**src/rtl/imem_loader_if.sv**
```systemverilog
// rtl/imem_loader_if.sv - load-stream and instruction-memory write bundle
interface imem_loader_if #(
  parameter int ADDR_WIDTH = 8
);
  logic [7:0]            in_data;
  logic                  in_valid;
  logic                  in_ready;
  logic                  imem_we;
  logic [ADDR_WIDTH-1:0] imem_addr;
  logic [31:0]           imem_wdata;

  modport master (
    output in_data, in_valid,
    input  in_ready, imem_we, imem_addr, imem_wdata
  );

  modport slave (
    input  in_data, in_valid,
    output in_ready, imem_we, imem_addr, imem_wdata
  );
endinterface

```
**src/rtl/imem_loader.sv**
```systemverilog
// rtl/imem_loader.sv - byte-stream boot loader writing 32-bit words into instruction memory
module imem_loader #(
  parameter int ADDR_WIDTH = 8
) (
  input  logic         clock,
  input  logic         reset_n,
  input  logic         start,
  imem_loader_if.slave bus,
  output logic         cpu_hold,
  output logic         pc_clear,
  output logic         busy,
  output logic         err
);
  typedef enum logic [2:0] {IDLE, LEN, DATA, WRITE, DONE} state_t;

  localparam logic [16:0] DEPTH = 17'd1 << ADDR_WIDTH;

  state_t                state;
  logic                  len_hi;
  logic [15:0]           n;
  logic [1:0]            byte_cnt;
  logic [23:0]           word;
  logic [ADDR_WIDTH-1:0] index;

  logic        accept;
  logic [15:0] n_full;
  logic        last_word;

  assign accept    = bus.in_valid & bus.in_ready;
  assign n_full    = {bus.in_data, n[7:0]};
  assign last_word = (17'(index) == (17'(n) - 17'd1));

  // Every output is registered and updated together with the state it belongs to.
  always_ff @(posedge clock or negedge reset_n) begin
    if (!reset_n) begin
      state          <= IDLE;
      len_hi         <= 1'b0;
      n              <= '0;
      byte_cnt       <= '0;
      word           <= '0;
      index          <= '0;
      bus.in_ready   <= 1'b0;
      bus.imem_we    <= 1'b0;
      bus.imem_addr  <= '0;
      bus.imem_wdata <= '0;
      cpu_hold       <= 1'b0;
      pc_clear       <= 1'b0;
      busy           <= 1'b0;
      err            <= 1'b0;
    end else begin
      case (state)
        IDLE: begin
          if (start) begin
            state        <= LEN;
            err          <= 1'b0;
            index        <= '0;
            len_hi       <= 1'b0;
            bus.in_ready <= 1'b1;
            cpu_hold     <= 1'b1;
            busy         <= 1'b1;
          end
        end

        LEN: begin
          if (accept) begin
            if (!len_hi) begin
              n[7:0] <= bus.in_data;
              len_hi <= 1'b1;
            end else begin
              n[15:8] <= bus.in_data;
              len_hi  <= 1'b0;
              if (n_full == 16'd0) begin
                state        <= DONE;
                bus.in_ready <= 1'b0;
                pc_clear     <= 1'b1;
              end else if ({1'b0, n_full} > DEPTH) begin
                // Oversized image: abort with nothing written and release the CPU.
                state        <= IDLE;
                err          <= 1'b1;
                bus.in_ready <= 1'b0;
                cpu_hold     <= 1'b0;
                busy         <= 1'b0;
              end else begin
                state    <= DATA;
                byte_cnt <= 2'd0;
              end
            end
          end
        end

        DATA: begin
          if (accept) begin
            byte_cnt <= byte_cnt + 2'd1;
            case (byte_cnt)
              2'd0: word[7:0]   <= bus.in_data;
              2'd1: word[15:8]  <= bus.in_data;
              2'd2: word[23:16] <= bus.in_data;
              default: begin
                state          <= WRITE;
                bus.in_ready   <= 1'b0;
                bus.imem_we    <= 1'b1;
                bus.imem_addr  <= index;
                bus.imem_wdata <= {bus.in_data, word};
              end
            endcase
          end
        end

        WRITE: begin
          bus.imem_we <= 1'b0;
          if (last_word) begin
            state    <= DONE;
            pc_clear <= 1'b1;
          end else begin
            state        <= DATA;
            index        <= index + {{(ADDR_WIDTH-1){1'b0}}, 1'b1};
            byte_cnt     <= 2'd0;
            bus.in_ready <= 1'b1;
          end
        end

        DONE: begin
          state    <= IDLE;
          pc_clear <= 1'b0;
          cpu_hold <= 1'b0;
          busy     <= 1'b0;
        end

        default: begin
          state        <= IDLE;
          bus.in_ready <= 1'b0;
          bus.imem_we  <= 1'b0;
          pc_clear     <= 1'b0;
          cpu_hold     <= 1'b0;
          busy         <= 1'b0;
        end
      endcase
    end
  end
endmodule

```
**src/flat_wrapper.sv**
```systemverilog
// flat-port wrapper written by rule: the top's interface ports become plain ports
module imem_loader_flat 
#(
  parameter int ADDR_WIDTH = 8
)
  (clock, reset_n, start, cpu_hold, pc_clear, busy, err, bus_in_data, bus_in_valid, bus_in_ready, bus_imem_we, bus_imem_addr, bus_imem_wdata);
  imem_loader_if #(.ADDR_WIDTH(ADDR_WIDTH)) bus_i ();
  input  logic clock;
  input  logic reset_n;
  input  logic start;
  output logic cpu_hold;
  output logic pc_clear;
  output logic busy;
  output logic err;
  input wire logic [$bits(bus_i.in_data)-1:0] bus_in_data;
  input wire logic [$bits(bus_i.in_valid)-1:0] bus_in_valid;
  output wire logic [$bits(bus_i.in_ready)-1:0] bus_in_ready;
  output wire logic [$bits(bus_i.imem_we)-1:0] bus_imem_we;
  output wire logic [$bits(bus_i.imem_addr)-1:0] bus_imem_addr;
  output wire logic [$bits(bus_i.imem_wdata)-1:0] bus_imem_wdata;
  assign bus_i.in_data = bus_in_data;
  assign bus_i.in_valid = bus_in_valid;
  assign bus_in_ready = bus_i.in_ready;
  assign bus_imem_we = bus_i.imem_we;
  assign bus_imem_addr = bus_i.imem_addr;
  assign bus_imem_wdata = bus_i.imem_wdata;
  imem_loader #(.ADDR_WIDTH(ADDR_WIDTH)) u_core (.clock(clock), .reset_n(reset_n), .start(start), .bus(bus_i), .cpu_hold(cpu_hold), .pc_clear(pc_clear), .busy(busy), .err(err));
endmodule
```
**config.mk**
```make
export PLATFORM = asap7
export DESIGN_NAME = imem_loader_flat
export DESIGN_NICKNAME = d
export VERILOG_FILES = /design/src/rtl/imem_loader_if.sv /design/src/rtl/imem_loader.sv /design/src/flat_wrapper.sv
export SDC_FILE = /design/constraint.sdc
export NUM_CORES = 1
export LEC_CHECK = 0
export BUFFER_PORTS_ARGS = -buffer_cell BUFx2_ASAP7_75t_R
export CAP_MARGIN = 20
export CELL_PAD_IN_SITES_DETAIL_PLACEMENT = 1
export CELL_PAD_IN_SITES_GLOBAL_PLACEMENT = 1
export CORE_ASPECT_RATIO = 1.4
export CORE_MARGIN = 1
export CORE_UTILIZATION = 44
export CORNER = WC
export DETAILED_ROUTE_END_ITERATION = 7
export GPL_ROUTABILITY_DRIVEN = 0
export PLACE_DENSITY_LB_ADDON = 0.1
export SETUP_SLACK_MARGIN = 2.0
export SYNTH_ARGS = -nofsm -noshare
export SYNTH_HDL_FRONTEND = slang
export SYNTH_SLANG_ARGS = --single-unit
```
**constraint.sdc**
```tcl
# times in ps, capacitances in fF
create_clock -name clock -period 1070 [get_ports clock]
set_clock_uncertainty 15 [all_clocks]
set_input_delay 214 -clock clock [delete_from_list [all_inputs] [get_ports clock]]
set_output_delay 214 -clock clock [all_outputs]
set_load 1 [all_outputs]
```
==> results of run 1 <==
layout by cell type (no fill, tap or decap), types with 5 or more instances in the layout:
master	Yosys	routed
AND2x2	9	9
AND3x1	50	50
AND4x1	10	10
AND5x1	5	5
AO21x1	54	54
AOI21x1	28	28
BUFx2	28	58
BUFx4	0	10
DFFASRHQNx1	99	99
INVx1	68	67
NAND2x1	23	23
NOR2x1	38	38
OA21x2	23	23
OAI21x1	5	5
OAI22x1	5	5
OR2x2	7	7
OR3x1	14	14
OR4x1	8	8
TIEHIx1	1	99
XNOR2x2	6	6
XOR2x2	7	7
routing by layer:
layer	global-route usage, %	vias to the layer above	part of all wire, %
M5	1.66	0	1.7
M3	20.0	226	56
M4	1.82	46	6.4
M1	-	1873	-
M7	0	-	0
M6	0	0	0
M2	19.7	2897	36
registers in the layout, indices dropped and copies added (netlist names):
| name | cells |
|---|---|
| u_core.bus.imem_addr | 8 |
| u_core.bus.imem_wdata | 32 |
| u_core.bus.imem_we | 1 |
| u_core.bus.in_ready | 1 |
| u_core.byte_cnt | 2 |
| u_core.cpu_hold | 1 |
| u_core.err | 1 |
| u_core.index | 8 |
| u_core.len_hi | 1 |
| u_core.n | 16 |
| u_core.pc_clear | 1 |
| u_core.state | 3 |
| u_core.word | 24 |
synthesized netlist by cell type (4+ instances only):
master | count | share of area [%]
XNOR2x2 | 6 | 1.3
NAND2x1 | 23 | 2.7
OR3x1 | 14 | 1.7
OA211x2 | 4 | 0.63
OA21x2 | 23 | 3.2
DFFASRHQNx1 | 99 | 51
AND4x1 | 10 | 1.4
INVx1 | 68 | 4.0
AND3x1 | 50 | 5.9
OAI22x1 | 5 | 0.99
AO21x1 | 54 | 6.4
AOI21x1 | 28 | 4.4
NOR2x1 | 38 | 4.5
XOR2x2 | 7 | 1.5
AND2x2 | 9 | 1.1
OR4x1 | 8 | 1.1
AND5x1 | 5 | 0.79
OR2x2 | 7 | 0.83
OAI21x1 | 5 | 0.79
BUFx2 | 28 | 2.8
worst max-delay path, delay by kind of cell, from the launching register on:
kind            cells  cell delay (ps)
compound gates      1               56
flops               1              138
xor+xnor            1               59
simple gates        5              368
final cells by class:
type                            instances  area (um2)  share of cell area, %
Tie cell                               99        4.33                   5.08
Clock inverter                          6       0.889                   1.04
Sequential cell                        99        37.5                   44.0
Inverter                               68        2.99                   3.51
Tap cell                              112        3.27                   3.83
Timing Repair Buffer                   60        4.42                   5.18
Multi-Input combinational cell        308        30.7                   36.0
Clock buffer                           10        1.12                   1.32
power by group:
group	leakage [nW]	total (mW)	internal, mW	switching (mW)
clock network	31.0	0.0508	0.0184	0.0323
logic	537	0.0681	0.0354	0.0322
registers	262	0.0997	0.0836	0.0158
total	829	0.219	0.137	0.0803
kinds of logic after synthesis:
family	share of synthesized area, %
other	0.0594
adder cells (fa/ha/maj)	0.178
AO/OA/AOI/OAI	18.1
XOR/XNOR	2.83
flip-flops	51.0
buffers and inverters	7.21
AND/OR/NAND/NOR	20.6
worst min path at each step:
stage               slack (ps)                  endpoint                startpoint
global placement            69        u_core.byte_cnt[0]        u_core.byte_cnt[0]
global route                71  u_core.bus.imem_wdata[9]  u_core.bus.imem_wdata[9]
CTS                         69  u_core.bus.imem_wdata[6]  u_core.bus.imem_wdata[6]
detailed placement          70  u_core.bus.imem_wdata[6]  u_core.bus.imem_wdata[6]
floorplan                   64        u_core.byte_cnt[0]        u_core.byte_cnt[0]
finish                      68  u_core.bus.imem_wdata[6]  u_core.bus.imem_wdata[6]
==> impl_results.md, run 1 <==
* Status: complete, no violations
* Critical path origin: u_core.n[0]
* Layout cell share with drive strength beyond 1 at between 20% and 30%
* # nets final at about 660
* Max Freq at 1500 MHz
* Final Cycle Share at 62.2%
* Hold Fails Final Rpt at 0
* Final wirelength at about 1.6 mm
* M4 wire length at 101 um
* Startpoint types: flip-flop
* Flops & latches, synth at about 100
* Crit path capture: u_core.index[5]
* Routed Antenna Nets at 0
* Via count at roughly 5000
* TNS Setup at 0 ps
* Drt initial violations at between 100 and 150
* Syn Inst Count at 506
* Async set or reset register ratio after synthesis at 100%
* Site row count at between 50 and 60
* Post-CTS Setup Repair Bufs at 0
* Max Root-Sink Buffers at 2
* HPWL after DPL at 1.14 mm
* DRT M2 WL at ~580 um
* Max stage delay on crit path at 138 ps
* WL M3 at approximately 890 um
* Clk slew on worst S/H paths at 48 ps
* Total GRT Usage at 8.92%
* Cell depth of the worst flop-to-flop path at 7
* Die width at between 10 and 15 um
* Final total power at 219 uW
* Main synth FF type: DFFASRHQNx1
* Largest net degree at the start of global routing at 54
* CP max FO at 12
* TritonCTS Buffers at 9
* Final WS setup at 405 ps
* Power density over cell area at ~2600 nW/um2
* TritonCTS sink count at 99
* Hold slack at 67.5 ps
* Unique cell type count in the Yosys netlist at 31
* Total congestion overflow at 0
* Peak supply drop at 0.000884 V
* Vias in the first global route at 4858
* Skew-Pair Late Insertion Delay at ~99 ps
* Final Core Density at 52.0%
* # hold bufs at CTS at 0
* Initial core utilization at 44.8%
* H-Tree Level Count at 3
* Area Overhead vs Synth at 15.8%
* Worst Setup End Kind: flip-flop
* Placed Area at 83.3 um2
* Die area at 224 um2
* Via density at between 6 and 7
* End of the worst register-to-register path: u_core.index[5]
* CTS tree: done
* Final Non-Filler Cells at 762
* First-pass GRT wire length at 2.56 mm
* Relative slew slack at 15.6%
* Required @ worst endpoint at 1128 ps
* Die Y at 17.3 um
* Hold Path Stages at 1
* Filler cells at around 1200
* Root Driver: BUFx4
* Drt wl/cell at around 2.1 um
* DR DRC count at 0
* Mapped Area at 73.6 um2
* Worst Path Class, Setup: flip-flop to flip-flop
* Placed cell count at 746
* R2R Setup Slk at 405 ps
* Crit path cell chain: AND3x4 -> AND4x2 -> XNOR2x2 -> OR3x1 -> OR5x1 -> NAND2x1 -> AO221x1
* Leakage Power at 829 nW
* CP max-delay cell: DFFASRHQNx1
* Synth Warn # at 1
* Fin area at 85.3 um2
* Slew Viols, Final at 0
* Avg Cell Area, Syn at between 0.1 and 0.15 um2
* Buffers on Ports at 57
* CORE AREA at approximately 160 um2
* Final setup violating endpoints at 0
* Diode count at 0
* Final min period at approximately 670 ps
* Reg2Reg Launch Point: u_core.n[0]
* DP Worst Slack at between 300 and 400 ps
* TritonRoute pass-1 iters at 3
* Worst Max-Slew Pin Slew at 270 ps
* Max-Cap Viols at 0
* Unrepaired setup endpoints after global routing: false
* Post-synthesis sequential area ratio at ~51%
* Top Ports at between 50 and 60
* Post-CTS Resized at 0
* Crit path DAT at 723 ps
* Tightest Hold Check Type: flip-flop to flip-flop
Note: power is estimated with default switching activity, not from simulation.
==> run 2: changes to the inputs <==
Clock period 1070 ps to 604 ps, I/O delays scaled along.
==> run 2 against run 1 <==
Combinational power rose by 110%. Flip-flop and latch count unchanged. Hold slack worse by 39 ps. Power is 82% higher. Sequential power rose by 66%. Setup slack got worse by 390 ps. Register-to-register slack worse by 390 ps. Non-clock buffer count grew 31. Cell count is 4.1% higher.
==> impl_results.md, run 2 (same netlist as run 1, synthesis figures left out) <==
* Max-Cap Viols at 0
* Top Ports at 58
* Sw Share at 36.5%
* Buf/Inv on CP at 0
* Unrepaired setup endpoints after global routing: true
* Status: complete, no violations
* Area of the multi-input gates at 30.7 um2
* Power density over cell area at ~4500 nW/um2
* Die area at 224 um2
* Final Cycle Share at 98.0%
* Die width at 12.9 um
* Layout cell share with drive strength beyond 1 at 24.7%
* Max Freq at 1690 MHz
* Final total power at around 400 uW
* Leakage Power at 873 nW
* DR DRC count at 0
* Startpoint types: flip-flop
* Max reg flops at 32
* Biggest regs: u_core.bus.imem_wdata x32, u_core.word x24, u_core.n x16
* Final wirelength at between 1.5 and 2 mm
* Combinational Power Share at between 30% and 40%
* Initial core utilization at 44.8%
* TNS Setup at 0 ps
* Total congestion overflow at 0
* Largest net degree at the start of global routing at 43
* Max Root-Sink Buffers at 2
* Vias in the first global route at 4987
* Diode count at 0
* Root Driver: BUFx4
* First-pass GRT wire length at around 2.6 mm
* Placed cell count at around 780
* Most frequent cells in the layout: DFFASRHQNx1 (99), TIEHIx1 (99), BUFx2 (86), INVx1 (67), AO21x1 (54)
* Total GRT Usage at under 10%
* Required @ worst endpoint at about 660 ps
* Seq pwr share at around two fifths
* Final Non-Filler Cells at ~800
* Filler cells at 1161
* Routed Antenna Nets at 0
* Clk slew on worst S/H paths at 47 ps
* Final min period at 592 ps
* P_sw at 145 uW
* H-Tree Level Count at 3
* Tightest Hold Check Type: primary input to asynchronous set/reset pin
* Final Core Density at 53.5%
* Sequential Area at around 38 um2
* Crit path max-delay family: simple AND/OR/NAND/NOR gates
* Internal Pwr Total at 252 uW
* Worst Setup End Kind: flip-flop
* Crit path cell chain: AND4x1 -> AND5x1 -> AOI21x1 -> OR3x1 -> OR5x1 -> NAND2x1 -> AO221x1
* Via count at 5189
* Final WS setup at 12.3 ps
* # nets final at 688
* DP Worst Slack at 5.36 ps
* Crit path DAT at 650 ps
* TritonCTS sink count at 99
* Site row count at 56
* WL M3 at 893 um
* M4 wire length at 89 um
* Final setup violating endpoints at 0
* Die Y at ~17 um
* Hold Fails Final Rpt at 0
* Drt wl/cell at 2.01 um
* Area Overhead vs Synth at 19.4%
* Worst Max-Slew Pin Slew at 222 ps
* TritonRoute pass-1 iters at 3
* DRT M2 WL at 573 um
* Relative slew slack at 30.7%
* Slew Viols, Final at 0
* CTS tree: done
* Buffers on Ports at 57
* Clk pwr share at 22.7%
* CP max FO at 6
* HPWL after DPL at 1.21 mm
* Max stage delay on crit path at 129 ps
* Worst Path Class, Setup: flip-flop to flip-flop
* Via density at around 6.5
* Skew-Pair Late Insertion Delay at 99 ps
* TritonCTS Buffers at 9
* CP max-delay cell: DFFASRHQNx1
* Peak supply drop at 0.00174 V
* Most flops, register: u_core.bus.imem_wdata
* Drt initial violations at between 100 and 150
* CORE AREA at 164 um2
[run 2: worst paths after layout]
path,start,to,slack (ps),cells past startpoint
worst max-delay path,u_core.n[7],u_core.index[2],12,7
worst min-delay path,reset_n,u_core.word[0],29,1
min in group clock,start,u_core.len_hi,41,3
worst max register to register,u_core.n[7],u_core.index[2],12,7
max in group asynchronous,reset_n,u_core.word[10],382,2
worst min register to register,u_core.bus.imem_wdata[8],u_core.bus.imem_wdata[8],67,1
[run 2: layout make-up]
type                       instances  area share [%]
clock inverter                     6            1.26
clock buffer                      10            1.28
sequential                        99            42.7
tap                              112            3.72
timing repair buffer              91            7.72
tie                               99            4.93
multi-input combinational        308            35.0
inverter                          68            3.40
[run 2: worst reg2reg max path: stages (launching register included)]
cell         delay (ps)
DFFASRHQNx1         129
AND4x1               66
AND5x1               69
AOI21x1              18
OR3x1                51
OR5x1               102
NAND2x1              62
AO221x1              55
[run 2: what timing repair did]
action	in CTS	in global routing
resized for setup	0	1
pin swaps	0	1
setup buffers	1	0
hold buffers	0	0
setup endpoints to repair	1	8
[run 2: power by group through the flow]
stage / Clock, mW / Combinational (mW) / Sequential, mW
final: 0.0902 / 0.141 / 0.166
after detailed placement: 0 / 0.140 / 0.170
after floorplan: 0 / 0.110 / 0.172
after global placement: 0 / 0.138 / 0.169
after CTS: 0.0910 / 0.141 / 0.166
after global routing: 0.0957 / 0.149 / 0.167
[run 2: per-stage QoR]
step	cell area, um2	hold slack [ps]
2_1_floorplan	77.9	64.4
3_3_place_gp	85.5	68.0
3_5_place_dp	85.5	69.2
4_1_cts	87.8	29.1
5_1_grt	87.8	26.2
6_report	87.8	28.6
[run 2: routing by layer]
metal | part of all wire, % | GRT usage, %
M2 | 36 | 19.0
M3 | 56 | 20.5
M4 | 5.6 | 1.58
M5 | 2.1 | 2.18
M6 | 0 | 0
M7 | 0 | 0
